--- config.mk ---
export PLATFORM = asap7
export DESIGN_NAME = wb_queue_flat
export DESIGN_NICKNAME = d
export VERILOG_FILES = /design/src/rtl/wb_queue_if.sv /design/src/rtl/wb_queue.sv /design/src/flat_wrapper.sv
export SDC_FILE = /design/constraint.sdc
export NUM_CORES = 1
export LEC_CHECK = 0
export ABC_AREA = 1
export BUFFER_PORTS_ARGS = -buffer_cell BUFx2_ASAP7_75t_R
export CELL_PAD_IN_SITES_DETAIL_PLACEMENT = 1
export CELL_PAD_IN_SITES_GLOBAL_PLACEMENT = 2
export CORE_ASPECT_RATIO = 0.8
export CORE_MARGIN = 1.2
export CORE_UTILIZATION = 35
export CORNER = TC
export CTS_CLUSTER_SIZE = 28
export DETAILED_ROUTE_END_ITERATION = 6
export GPL_TIMING_DRIVEN = 0
export PLACE_DENSITY_LB_ADDON = 0.12
export SYNTH_ARGS = -nofsm -noshare
export SYNTH_HDL_FRONTEND = slang
export SYNTH_SLANG_ARGS = --single-unit
--- constraint.sdc ---
# times in ps, capacitances in fF
create_clock -name clk -period 425 [get_ports clk]
set_clock_uncertainty 15 [all_clocks]
set_input_delay 63.75 -clock clk [delete_from_list [all_inputs] [get_ports clk]]
set_output_delay 63.75 -clock clk [all_outputs]
set_load 1 [all_outputs]
--- src/rtl/wb_queue_if.sv ---
// Write-back queue bus: two result sources, register-file write port,
// forwarding lookup and occupancy status. The slave modport is the queue.
interface wb_queue_if #(
   parameter int unsigned DEPTH = 4
);
   // load-result source
   logic                    memValid;
   logic                    memReady;
   logic [4:0]              memReg;
   logic [31:0]             memData;
   // ALU-result source
   logic                    aluValid;
   logic                    aluReady;
   logic [4:0]              aluReg;
   logic [31:0]             aluData;
   // register-file write port
   logic                    regWrite;
   logic [4:0]              writeReg;
   logic [31:0]             writeData;
   // forwarding lookup
   logic [4:0]              readReg1;
   logic [4:0]              readReg2;
   logic                    fwdHit1;
   logic [31:0]             fwdData1;
   logic                    fwdHit2;
   logic [31:0]             fwdData2;
   // occupancy
   logic [$clog2(DEPTH):0]  count;
   logic                    full;
   logic                    empty;

   modport slave (
      input  memValid, memReg, memData, aluValid, aluReg, aluData, readReg1, readReg2,
      output memReady, aluReady, regWrite, writeReg, writeData,
      output fwdHit1, fwdData1, fwdHit2, fwdData2, count, full, empty
   );

   modport master (
      output memValid, memReg, memData, aluValid, aluReg, aluData, readReg1, readReg2,
      input  memReady, aluReady, regWrite, writeReg, writeData,
      input  fwdHit1, fwdData1, fwdHit2, fwdData2, count, full, empty
   );
endinterface

--- src/rtl/wb_queue.sv ---
// Write-back queue: circular FIFO of {reg, data} results from the load and
// ALU paths, drained one entry per cycle into the register file.
// Optional forwarding lookup enabled by defining WB_QUEUE_FWD_EN.
module wb_queue #(
   parameter int unsigned DEPTH = 4
) (
   input logic       clk,
   input logic       rst,
   wb_queue_if.slave bus
);
   localparam int unsigned AW = $clog2(DEPTH);
   localparam int unsigned CW = AW + 1;

   logic [AW-1:0] head_q;
   logic [AW-1:0] tail_q;
   logic [CW-1:0] count_q;
   logic [4:0]    reg_q  [DEPTH];
   logic [31:0]   data_q [DEPTH];

   logic        full;
   logic        empty;
   logic        mem_fire;
   logic        alu_fire;
   logic        push;
   logic        pop;
   logic [4:0]  push_reg;
   logic [31:0] push_data;

   // Ready depends only on registered full, so a pop cycle never frees a slot early
   always_comb begin
      full      = (count_q == CW'(DEPTH));
      empty     = (count_q == '0);
      mem_fire  = bus.memValid && !full;
      alu_fire  = bus.aluValid && !full && !bus.memValid;
      push_reg  = bus.memValid ? bus.memReg : bus.aluReg;
      push_data = bus.memValid ? bus.memData : bus.aluData;
      // r0 results complete the handshake but are dropped
      push      = (mem_fire || alu_fire) && (push_reg != 5'd0);
      pop       = !empty;
   end

   // Status, handshake and write-port outputs
   always_comb begin
      bus.full      = full;
      bus.empty     = empty;
      bus.count     = count_q;
      bus.memReady  = !full;
      bus.aluReady  = !full && !bus.memValid;
      bus.regWrite  = !empty;
      bus.writeReg  = empty ? 5'd0 : reg_q[head_q];
      bus.writeData = empty ? 32'd0 : data_q[head_q];
   end

   // Pointers and occupancy; pointers wrap naturally since DEPTH is a power of two
   always_ff @(posedge clk) begin
      if (rst) begin
         head_q  <= '0;
         tail_q  <= '0;
         count_q <= '0;
      end else begin
         if (push) tail_q <= tail_q + 1'b1;
         if (pop)  head_q <= head_q + 1'b1;
         unique case ({push, pop})
            2'b10:   count_q <= count_q + 1'b1;
            2'b01:   count_q <= count_q - 1'b1;
            default: count_q <= count_q;
         endcase
      end
   end

   // Entry storage; contents beyond count are never observed, so no reset
   always_ff @(posedge clk) begin
      if (!rst && push) begin
         reg_q[tail_q]  <= push_reg;
         data_q[tail_q] <= push_data;
      end
   end

`ifdef WB_QUEUE_FWD_EN
   // Scan oldest to youngest so the youngest match wins
   always_comb begin
      logic [AW-1:0] idx;
      bus.fwdHit1  = 1'b0;
      bus.fwdData1 = 32'd0;
      bus.fwdHit2  = 1'b0;
      bus.fwdData2 = 32'd0;
      idx          = '0;
      for (int unsigned i = 0; i < DEPTH; i++) begin
         idx = head_q + AW'(i);
         if (CW'(i) < count_q) begin
            if (bus.readReg1 != 5'd0 && reg_q[idx] == bus.readReg1) begin
               bus.fwdHit1  = 1'b1;
               bus.fwdData1 = data_q[idx];
            end
            if (bus.readReg2 != 5'd0 && reg_q[idx] == bus.readReg2) begin
               bus.fwdHit2  = 1'b1;
               bus.fwdData2 = data_q[idx];
            end
         end
      end
   end
`else
   logic unused_fwd;

   // Forwarding disabled: outputs tied off, lookup addresses ignored
   always_comb begin
      unused_fwd   = ^{bus.readReg1, bus.readReg2};
      bus.fwdHit1  = 1'b0;
      bus.fwdData1 = 32'd0;
      bus.fwdHit2  = 1'b0;
      bus.fwdData2 = 32'd0;
   end
`endif
endmodule

--- src/flat_wrapper.sv ---
// flat-port wrapper written by rule: the top's interface ports become plain ports
module wb_queue_flat 
#(
   parameter int unsigned DEPTH = 4
)
  (clk, rst, bus_memValid, bus_memReg, bus_memData, bus_aluValid, bus_aluReg, bus_aluData, bus_readReg1, bus_readReg2, bus_memReady, bus_aluReady, bus_regWrite, bus_writeReg, bus_writeData, bus_fwdHit1, bus_fwdData1, bus_fwdHit2, bus_fwdData2, bus_count, bus_full, bus_empty);
  wb_queue_if #(.DEPTH(DEPTH)) bus_i ();
  input logic clk;
  input logic rst;
  input wire logic [$bits(bus_i.memValid)-1:0] bus_memValid;
  input wire logic [$bits(bus_i.memReg)-1:0] bus_memReg;
  input wire logic [$bits(bus_i.memData)-1:0] bus_memData;
  input wire logic [$bits(bus_i.aluValid)-1:0] bus_aluValid;
  input wire logic [$bits(bus_i.aluReg)-1:0] bus_aluReg;
  input wire logic [$bits(bus_i.aluData)-1:0] bus_aluData;
  input wire logic [$bits(bus_i.readReg1)-1:0] bus_readReg1;
  input wire logic [$bits(bus_i.readReg2)-1:0] bus_readReg2;
  output wire logic [$bits(bus_i.memReady)-1:0] bus_memReady;
  output wire logic [$bits(bus_i.aluReady)-1:0] bus_aluReady;
  output wire logic [$bits(bus_i.regWrite)-1:0] bus_regWrite;
  output wire logic [$bits(bus_i.writeReg)-1:0] bus_writeReg;
  output wire logic [$bits(bus_i.writeData)-1:0] bus_writeData;
  output wire logic [$bits(bus_i.fwdHit1)-1:0] bus_fwdHit1;
  output wire logic [$bits(bus_i.fwdData1)-1:0] bus_fwdData1;
  output wire logic [$bits(bus_i.fwdHit2)-1:0] bus_fwdHit2;
  output wire logic [$bits(bus_i.fwdData2)-1:0] bus_fwdData2;
  output wire logic [$bits(bus_i.count)-1:0] bus_count;
  output wire logic [$bits(bus_i.full)-1:0] bus_full;
  output wire logic [$bits(bus_i.empty)-1:0] bus_empty;
  assign bus_i.memValid = bus_memValid;
  assign bus_i.memReg = bus_memReg;
  assign bus_i.memData = bus_memData;
  assign bus_i.aluValid = bus_aluValid;
  assign bus_i.aluReg = bus_aluReg;
  assign bus_i.aluData = bus_aluData;
  assign bus_i.readReg1 = bus_readReg1;
  assign bus_i.readReg2 = bus_readReg2;
  assign bus_memReady = bus_i.memReady;
  assign bus_aluReady = bus_i.aluReady;
  assign bus_regWrite = bus_i.regWrite;
  assign bus_writeReg = bus_i.writeReg;
  assign bus_writeData = bus_i.writeData;
  assign bus_fwdHit1 = bus_i.fwdHit1;
  assign bus_fwdData1 = bus_i.fwdData1;
  assign bus_fwdHit2 = bus_i.fwdHit2;
  assign bus_fwdData2 = bus_i.fwdData2;
  assign bus_count = bus_i.count;
  assign bus_full = bus_i.full;
  assign bus_empty = bus_i.empty;
  wb_queue #(.DEPTH(DEPTH)) u_core (.clk(clk), .rst(rst), .bus(bus_i));
endmodule
==> results of run 1 <==
==> power by group through the flow <==
stage                     clock [W]  sequential (W)  combinational, W
final                      0.000578        0.000802          0.000631
after global routing       0.000599        0.000811          0.000667
after CTS                  0.000585        0.000803          0.000635
after detailed placement          0        0.000815          0.000631
after global placement            0        0.000814          0.000626
after floorplan                   0        0.000803          0.000533
==> metal layers <==
metal  share of wire  global-route usage  vias up
M7                 0                   0        -
M6                 0                   0        0
M5             0.040             0.02638        0
M4             0.057             0.02446      154
M3              0.45              0.1853      470
M2              0.45              0.2365     6081
M1                 -                   -     4261
==> worst max-delay path, cell delays in order, from the launching register on <==
cell,delay [ps]
DFFHQNx1_ASAP7_75t_R,62
INVx1_ASAP7_75t_R,16
BUFx2_ASAP7_75t_R,37
BUFx2_ASAP7_75t_R,43
AO21x1_ASAP7_75t_R,30
AO21x1_ASAP7_75t_R,26
AOI21x1_ASAP7_75t_R,16
BUFx2_ASAP7_75t_R,25
==> cell type report <==
cell class / instances / area, sq um / share of cell area
Buffer: 163 / 12.83 / 0.07808
Multi-Input combinational cell: 745 / 75.07 / 0.4568
Sequential cell: 157 / 45.78 / 0.2786
Clock buffer: 24 / 7.436 / 0.04525
Tie cell: 66 / 2.887 / 0.01757
Inverter: 166 / 7.275 / 0.04427
Clock inverter: 6 / 0.4374 / 0.002662
Tap cell: 130 / 3.791 / 0.02307
Timing Repair Buffer: 121 / 8.821 / 0.05368
==> metrics by stage <==
step                area [sq um]  TNS [ps]  total power, W  cells
floorplan                  143.8         0        0.001336   1297
global placement           156.3         0        0.001440   1547
detailed placement         156.3         0        0.001446   1547
CTS                        164.3         0        0.002023   1578
global route               164.3    -21.55        0.002077   1578
finish                     164.3         0        0.002011   1578
==> logic make-up (layout without fill, tap and decap cells) <==
kind of cell | after synthesis | count (layout) | share of synthesized area
buffers and inverters | 329 | 480 | 0.1421
other | 1 | 66 | 0.0003104
XOR/XNOR | 1 | 1 | 0.001138
AO/OA/AOI/OAI | 384 | 384 | 0.2676
AND/OR/NAND/NOR | 360 | 360 | 0.2640
flip-flops | 157 | 157 | 0.3249
==> synthesized netlist by cell type <==
master,count,area (sq um)
DFFHQNx1_ASAP7_75t_R,157,45.78
NOR2x2_ASAP7_75t_R,2,0.2916
INVx2_ASAP7_75t_R,1,0.05832
INVx1_ASAP7_75t_R,165,7.217
NOR3x1_ASAP7_75t_R,1,0.1604
TIELOx1_ASAP7_75t_R,1,0.04374
BUFx6f_ASAP7_75t_R,10,1.458
NAND2x1_ASAP7_75t_R,191,16.71
NOR2x1_ASAP7_75t_R,8,0.6998
BUFx3_ASAP7_75t_R,6,0.5249
OA21x2_ASAP7_75t_R,38,3.878
AOI21x1_ASAP7_75t_R,42,4.899
AND2x2_ASAP7_75t_R,1,0.08748
XNOR2x2_ASAP7_75t_R,1,0.1604
AO21x1_ASAP7_75t_R,224,19.60
NAND3x1_ASAP7_75t_R,75,12.03
OAI21x1_ASAP7_75t_R,79,9.215
BUFx5_ASAP7_75t_R,1,0.1166
OR3x1_ASAP7_75t_R,75,6.561
NAND2x2_ASAP7_75t_R,1,0.1458
BUFx2_ASAP7_75t_R,146,10.64
OA211x2_ASAP7_75t_R,1,0.1166
AND3x1_ASAP7_75t_R,6,0.5249
==> flip-flops by register name, summed over array words and instances (netlist names), named ones only <==
register and flops:
u_core.bus.count 3, u_core.tail_q 2, u_core.reg_q 20, u_core.head_q 2, u_core.data_q 128
==> path summary, 6_finish.rpt <==
| kind | start | to | slack, ps | depth (start not counted) |
|---|---|---|---|---|
| worst max-delay path | flop | bus_writeData[6] | 5 | 7 |
| worst min-delay path | rst | u_core.bus.count[1]$_SDFFE_PP0P_ | 6 | 3 |
| worst min register to register | u_core.data_q[3][29]$_DFFE_PP_ | u_core.data_q[3][29]$_DFFE_PP_ | 48 | 3 |
| worst max register to register | u_core.bus.count[2]$_SDFFE_PP0P_ | u_core.data_q[1][16]$_DFFE_PP_ | 83 | 11 |
==> what timing repair did <==
item | 4_1_cts | 5_1_grt
resized for setup | 3 | 1
hold buffers | 1 | 0
endpoints found under the setup margin | 10 | 18
hold endpoints to repair | 1 | 0
==> impl_summary.log, run 1 <==
[metrics] DIE HEIGHT: 20.35 um
[metrics] endpoint class of the critical path: output pin
[metrics] post-route M2 wirelength: 1.831 mm
[metrics] H-Tree Depth: 4
[metrics] worst-case vdd ir drop: 3.555 mV
[metrics] post-CTS setup buffer count: 0
[metrics] Layout fillers: 2669
[metrics] layout cell share with drive strength beyond 1: 0.2479
[metrics] number of maximum-capacitance constraint violations: 0
[metrics] power density of the placed cells: 12240 mW/mm^2
[metrics] leading cell types in the layout, fill and taps excluded: BUFx2_ASAP7_75t_R (265), AO21x1_ASAP7_75t_R (224), NAND2x1_ASAP7_75t_R (191), INVx1_ASAP7_75t_R (165), DFFHQNx1_ASAP7_75t_R (157)
[metrics] Final period util: 0.9885
[metrics] total leakage power: 135.8 nW
[metrics] insertion delay to the later sink of the worst-skew pair: 80 ps
[metrics] root buf cell: BUFx8_ASAP7_75t_R
[metrics] DRC violation count after routing: 0
[metrics] via-per-instance ratio: 6.949
[metrics] starting utilization of the core area: 0.3592
[metrics] sum of overflow across all layers after global routing: 0
[metrics] setup repair after global routing missed its margin: true
[metrics] DR WL/cell: 2.571 um
[metrics] P&R area growth vs syn: 16.62%
[metrics] Seq cells post-synth: 157
[metrics] global-route wire length before repair: 5.946 mm
[metrics] detailed-router iteration count before antenna repair: 4
[metrics] area of the mapped netlist: 140.9 sq um
[metrics] Critical Path AT: 341 ps
[metrics] Max Transition Viols Final: 0
[metrics] worst-case headroom to the max-slew limit: 0.5921
[metrics] sequential cell area fraction in the yosys report: 0.3249
[metrics] number of buffers on the longest clock path: 2
[metrics] Clock Pin Slew Worst Setup and Hold Paths: 15 ps
[metrics] number of global-route vias before repair: 10530
[metrics] CTS tree: built
[metrics] post-route setup slack: 4.901 ps
[metrics] M4 wire length: 233 um
[metrics] average cell area after synthesis: 0.1144 sq um
[metrics] number of nets with antenna violations after routing: 0
[metrics] clock network fraction of total power: 0.287
[metrics] Detail Route M3 WL: 1.829 mm
[metrics] number of unique standard cell types used by synthesis: 23
[metrics] number of buffers added on ports: 120
[metrics] Period minus WS final: 420.1 ps
[metrics] Final GP Congestion: 0.5548
[metrics] overall via count from detail_route: 10970
[metrics] core box area: 392.3 sq um
[metrics] Inserted Diodes: 0
[metrics] Internal Pwr Total: 0.001384 W
[metrics] Detailed Route WL: 4.057 mm
[metrics] final count of negative-setup-slack endpoints: 0
[metrics] P_sw: 0.0006267 W
[metrics] YS warnings: 1
[metrics] switch share: 0.3116
[metrics] number of DRC markers after the initial detailed-route iteration: 135
[metrics] clock net sink count: 157
[metrics] Nets: 1525
[metrics] post-detail-place hpwl: 2.965 mm
[metrics] Die X-Extent: 24.83 um
[metrics] startpoint class of the critical path: flop
[metrics] Data required, critical path: 346 ps
[metrics] count of endpoints failing hold in the final timing report: 0
[metrics] overall fraction of global-route tracks in use: 0.09697
[metrics] I/O Pins: 199
[metrics] number of buffers created by CTS: 17
[metrics] fraction of the core area covered by cells at the end of the flow: 0.4188
[metrics] result of the run: complete, no violations
[metrics] most common cell after layout, fill and taps aside: BUFx2_ASAP7_75t_R
[metrics] maximum number of pins on one net before global-route repair: 17
[metrics] biggest fanout along the worst timing path: 10
[metrics] achievable frequency: 2380 MHz
[metrics] Cells after Synth: 1232
[metrics] placement-stage worst setup slack: 50.09 ps
[metrics] share of total power in sequential cells: 0.399
[metrics] Tightest Pin Transition: 130.5 ps
[metrics] floorplan row count: 65
[metrics] Final Hold Slack: 5.766 ps
[metrics] power share of the combinational group: 0.314
[metrics] area enclosed by the die boundary: 505.3 sq um
[metrics] startpoint-to-endpoint class of the critical path: reg2out
[metrics] kind of path behind the tightest hold check: in2reg
Note: power is estimated with default switching activity, not from simulation.
==> inputs of run 2 (changes only) <==
CORE_UTILIZATION = 36   (was 35)
CTS_BUF_LIST = BUFx8_ASAP7_75t_R   (was unset)
==> run 2 against run 1 <==
Compared with the run above: via count shrank 0.60%; cell area is 2.4% lower; combinational power about the same; cell count fell by 0.19%; clock power is 43% lower; flip-flop and latch count did not move; maximum frequency rose by 6.2%; total power shrank 13%; count of clock-buffer cells in the layout is 5 lower.
==> impl_summary.log, run 2 (synthesis gave the netlist of run 1 again) <==
[metrics] endpoint class of the critical path: output pin
[metrics] Clock Pin Slew Worst Setup and Hold Paths: 19 ps
[metrics] achievable frequency: 2529 MHz
[metrics] Period minus WS final: 395.5 ps
[metrics] startpoint-to-endpoint class of the critical path: reg2out
[metrics] overall fraction of global-route tracks in use: 0.09765
[metrics] number of buffers on the longest clock path: 2
[metrics] number of buffers added on ports: 120
[metrics] fraction of the core area covered by cells at the end of the flow: 0.4213
[metrics] Setup TNS: 0 ps
[metrics] total leakage power: 128.7 nW
[metrics] Data required, critical path: 346 ps
[metrics] number of DRC markers after the initial detailed-route iteration: 196
[metrics] Post-Layout Inst Area: 160.4 sq um
[metrics] insertion delay to the later sink of the worst-skew pair: 66 ps
[metrics] most common cell after layout, fill and taps aside: BUFx2_ASAP7_75t_R
[metrics] number of global-route vias before repair: 10500
[metrics] number of flip-flops under the largest register name: 128
[metrics] Inserted Diodes: 0
[metrics] biggest fanout along the worst timing path: 16
[metrics] global-route wire length before repair: 5.959 mm
[metrics] Detailed Route WL: 3.992 mm
[metrics] count of endpoints failing hold in the final timing report: 0
[metrics] P&R area growth vs syn: 13.82%
[metrics] Critical Path AT: 317 ps
[metrics] root buf cell: BUFx8_ASAP7_75t_R
[metrics] hold buffer count at cts: 0
[metrics] area of the multi-input gates: 75.07 sq um
[metrics] number of nets with antenna violations after routing: 0
[metrics] Placed Area: 156.2 sq um
[metrics] post-CTS setup buffer count: 0
[metrics] Final GP Congestion: 0.5575
[metrics] I/O Pins: 199
[metrics] worst-case headroom to the max-slew limit: 0.5962
[metrics] clock net sink count: 157
[metrics] DRC violation count after routing: 0
[metrics] core box area: 380.7 sq um
[metrics] kind of path behind the tightest hold check: in2reg
[metrics] Final Hold Slack: 4.762 ps
[metrics] Tightest Pin Transition: 129.2 ps
[metrics] final count of negative-setup-slack endpoints: 0
[metrics] Layout fillers: 2623
[metrics] post-route setup slack: 29.53 ps
[metrics] DIE HEIGHT: 20.10 um
[metrics] worst-case vdd ir drop: 3.908 mV
[metrics] area taken by flip-flops and latches: 45.78 sq um
[metrics] setup repair after global routing missed its margin: false
[metrics] Largest Register: u_core.data_q
[metrics] detailed-router iteration count before antenna repair: 4
[metrics] overall via count from detail_route: 10900
[metrics] area enclosed by the die boundary: 492.7 sq um
[metrics] starting utilization of the core area: 0.3701
[metrics] number of maximum-capacitance constraint violations: 0
[metrics] CTS tree: built
[metrics] result of the run: complete, no violations
[metrics] Nets: 1523
[metrics] number of buffers created by CTS: 17
[metrics] via-per-instance ratio: 6.921
[metrics] H-Tree Depth: 4
[metrics] sum of overflow across all layers after global routing: 0
[metrics] DR WL/cell: 2.535 um
[metrics] layout cell share with drive strength beyond 1: 0.2474
[metrics] Final period util: 0.9305
[metrics] post-detail-place hpwl: 2.935 mm
[metrics] Max Transition Viols Final: 0
[metrics] placement-stage worst setup slack: 47.99 ps
[metrics] startpoint class of the critical path: flop
[metrics] leading cell types in the layout, fill and taps excluded: BUFx2_ASAP7_75t_R (262), AO21x1_ASAP7_75t_R (224), NAND2x1_ASAP7_75t_R (191), INVx1_ASAP7_75t_R (165), DFFHQNx1_ASAP7_75t_R (157)
[metrics] maximum number of pins on one net before global-route repair: 17
[metrics] power density of the placed cells: 10960 mW/mm^2
[metrics] Die X-Extent: 24.52 um
[metrics] floorplan row count: 64
[run 2: per-stage QoR]
step,std cells,total power [W]
2_1_floorplan,1297,0.001336
3_3_place_gp,1545,0.001439
3_5_place_dp,1545,0.001445
4_1_cts,1575,0.001766
5_1_grt,1575,0.001823
6_report,1575,0.001758
[run 2: final timing paths]
| path | start | endpoint | slack, ps | cells past startpoint |
|---|---|---|---|---|
| min | rst | u_core.bus.count[1]$_SDFFE_PP0P_ | 5 | 2 |
| min reg2reg | u_core.reg_q[3][3]$_DFFE_PP_ | u_core.reg_q[3][3]$_DFFE_PP_ | 48 | 3 |
| max reg2reg | u_core.bus.count[2]$_SDFFE_PP0P_ | u_core.data_q[3][26]$_DFFE_PP_ | 81 | 10 |
| max | u_core.bus.count[0]$_SDFFE_PP0P_ | bus_writeData[29] | 30 | 5 |
[run 2: worst max-delay path, stage by stage, from the launching register on]
cell and delay, ps:
DFFHQNx1_ASAP7_75t_R 63, AND3x1_ASAP7_75t_R 29, BUFx2_ASAP7_75t_R 54, BUFx3_ASAP7_75t_R 50, AOI21x1_ASAP7_75t_R 19, BUFx2_ASAP7_75t_R 24
[run 2: where the power goes]
group          switching, W  internal (W)  total (W)
Clock              0.000169      0.000161   0.000330
Combinational      0.000345      0.000285   0.000630
Sequential        0.0000826      0.000715   0.000797
Total              0.000597       0.00116    0.00176
[run 2: timing repair]
item	CTS	global route
setup endpoints to repair	10	1
gates resized for setup	1	2
pin swaps	0	0
[run 2: per-layer routing]
layer / part of all wire / wire, um / GRT usage / vias to the layer above
M7: 0 / 0 / 0 / -
M6: 0 / 0 / 0 / 0
M5: 0.039 / 156 / 0.02642 / 0
M4: 0.064 / 257 / 0.02506 / 157
M3: 0.46 / 1822 / 0.1889 / 512
M2: 0.44 / 1755 / 0.2341 / 5973
M1: - / - / - / 4258
[run 2: layout make-up]
type | instances | area share
multi-input cells | 745 | 0.4680
flip-flops and latches | 157 | 0.2854
plain buffers | 162 | 0.07927
repair buffers | 120 | 0.05454
inverters | 166 | 0.04536
well taps | 128 | 0.02327
clock buffers | 19 | 0.02073
tie cells | 66 | 0.01800
clock inverters | 12 | 0.005363
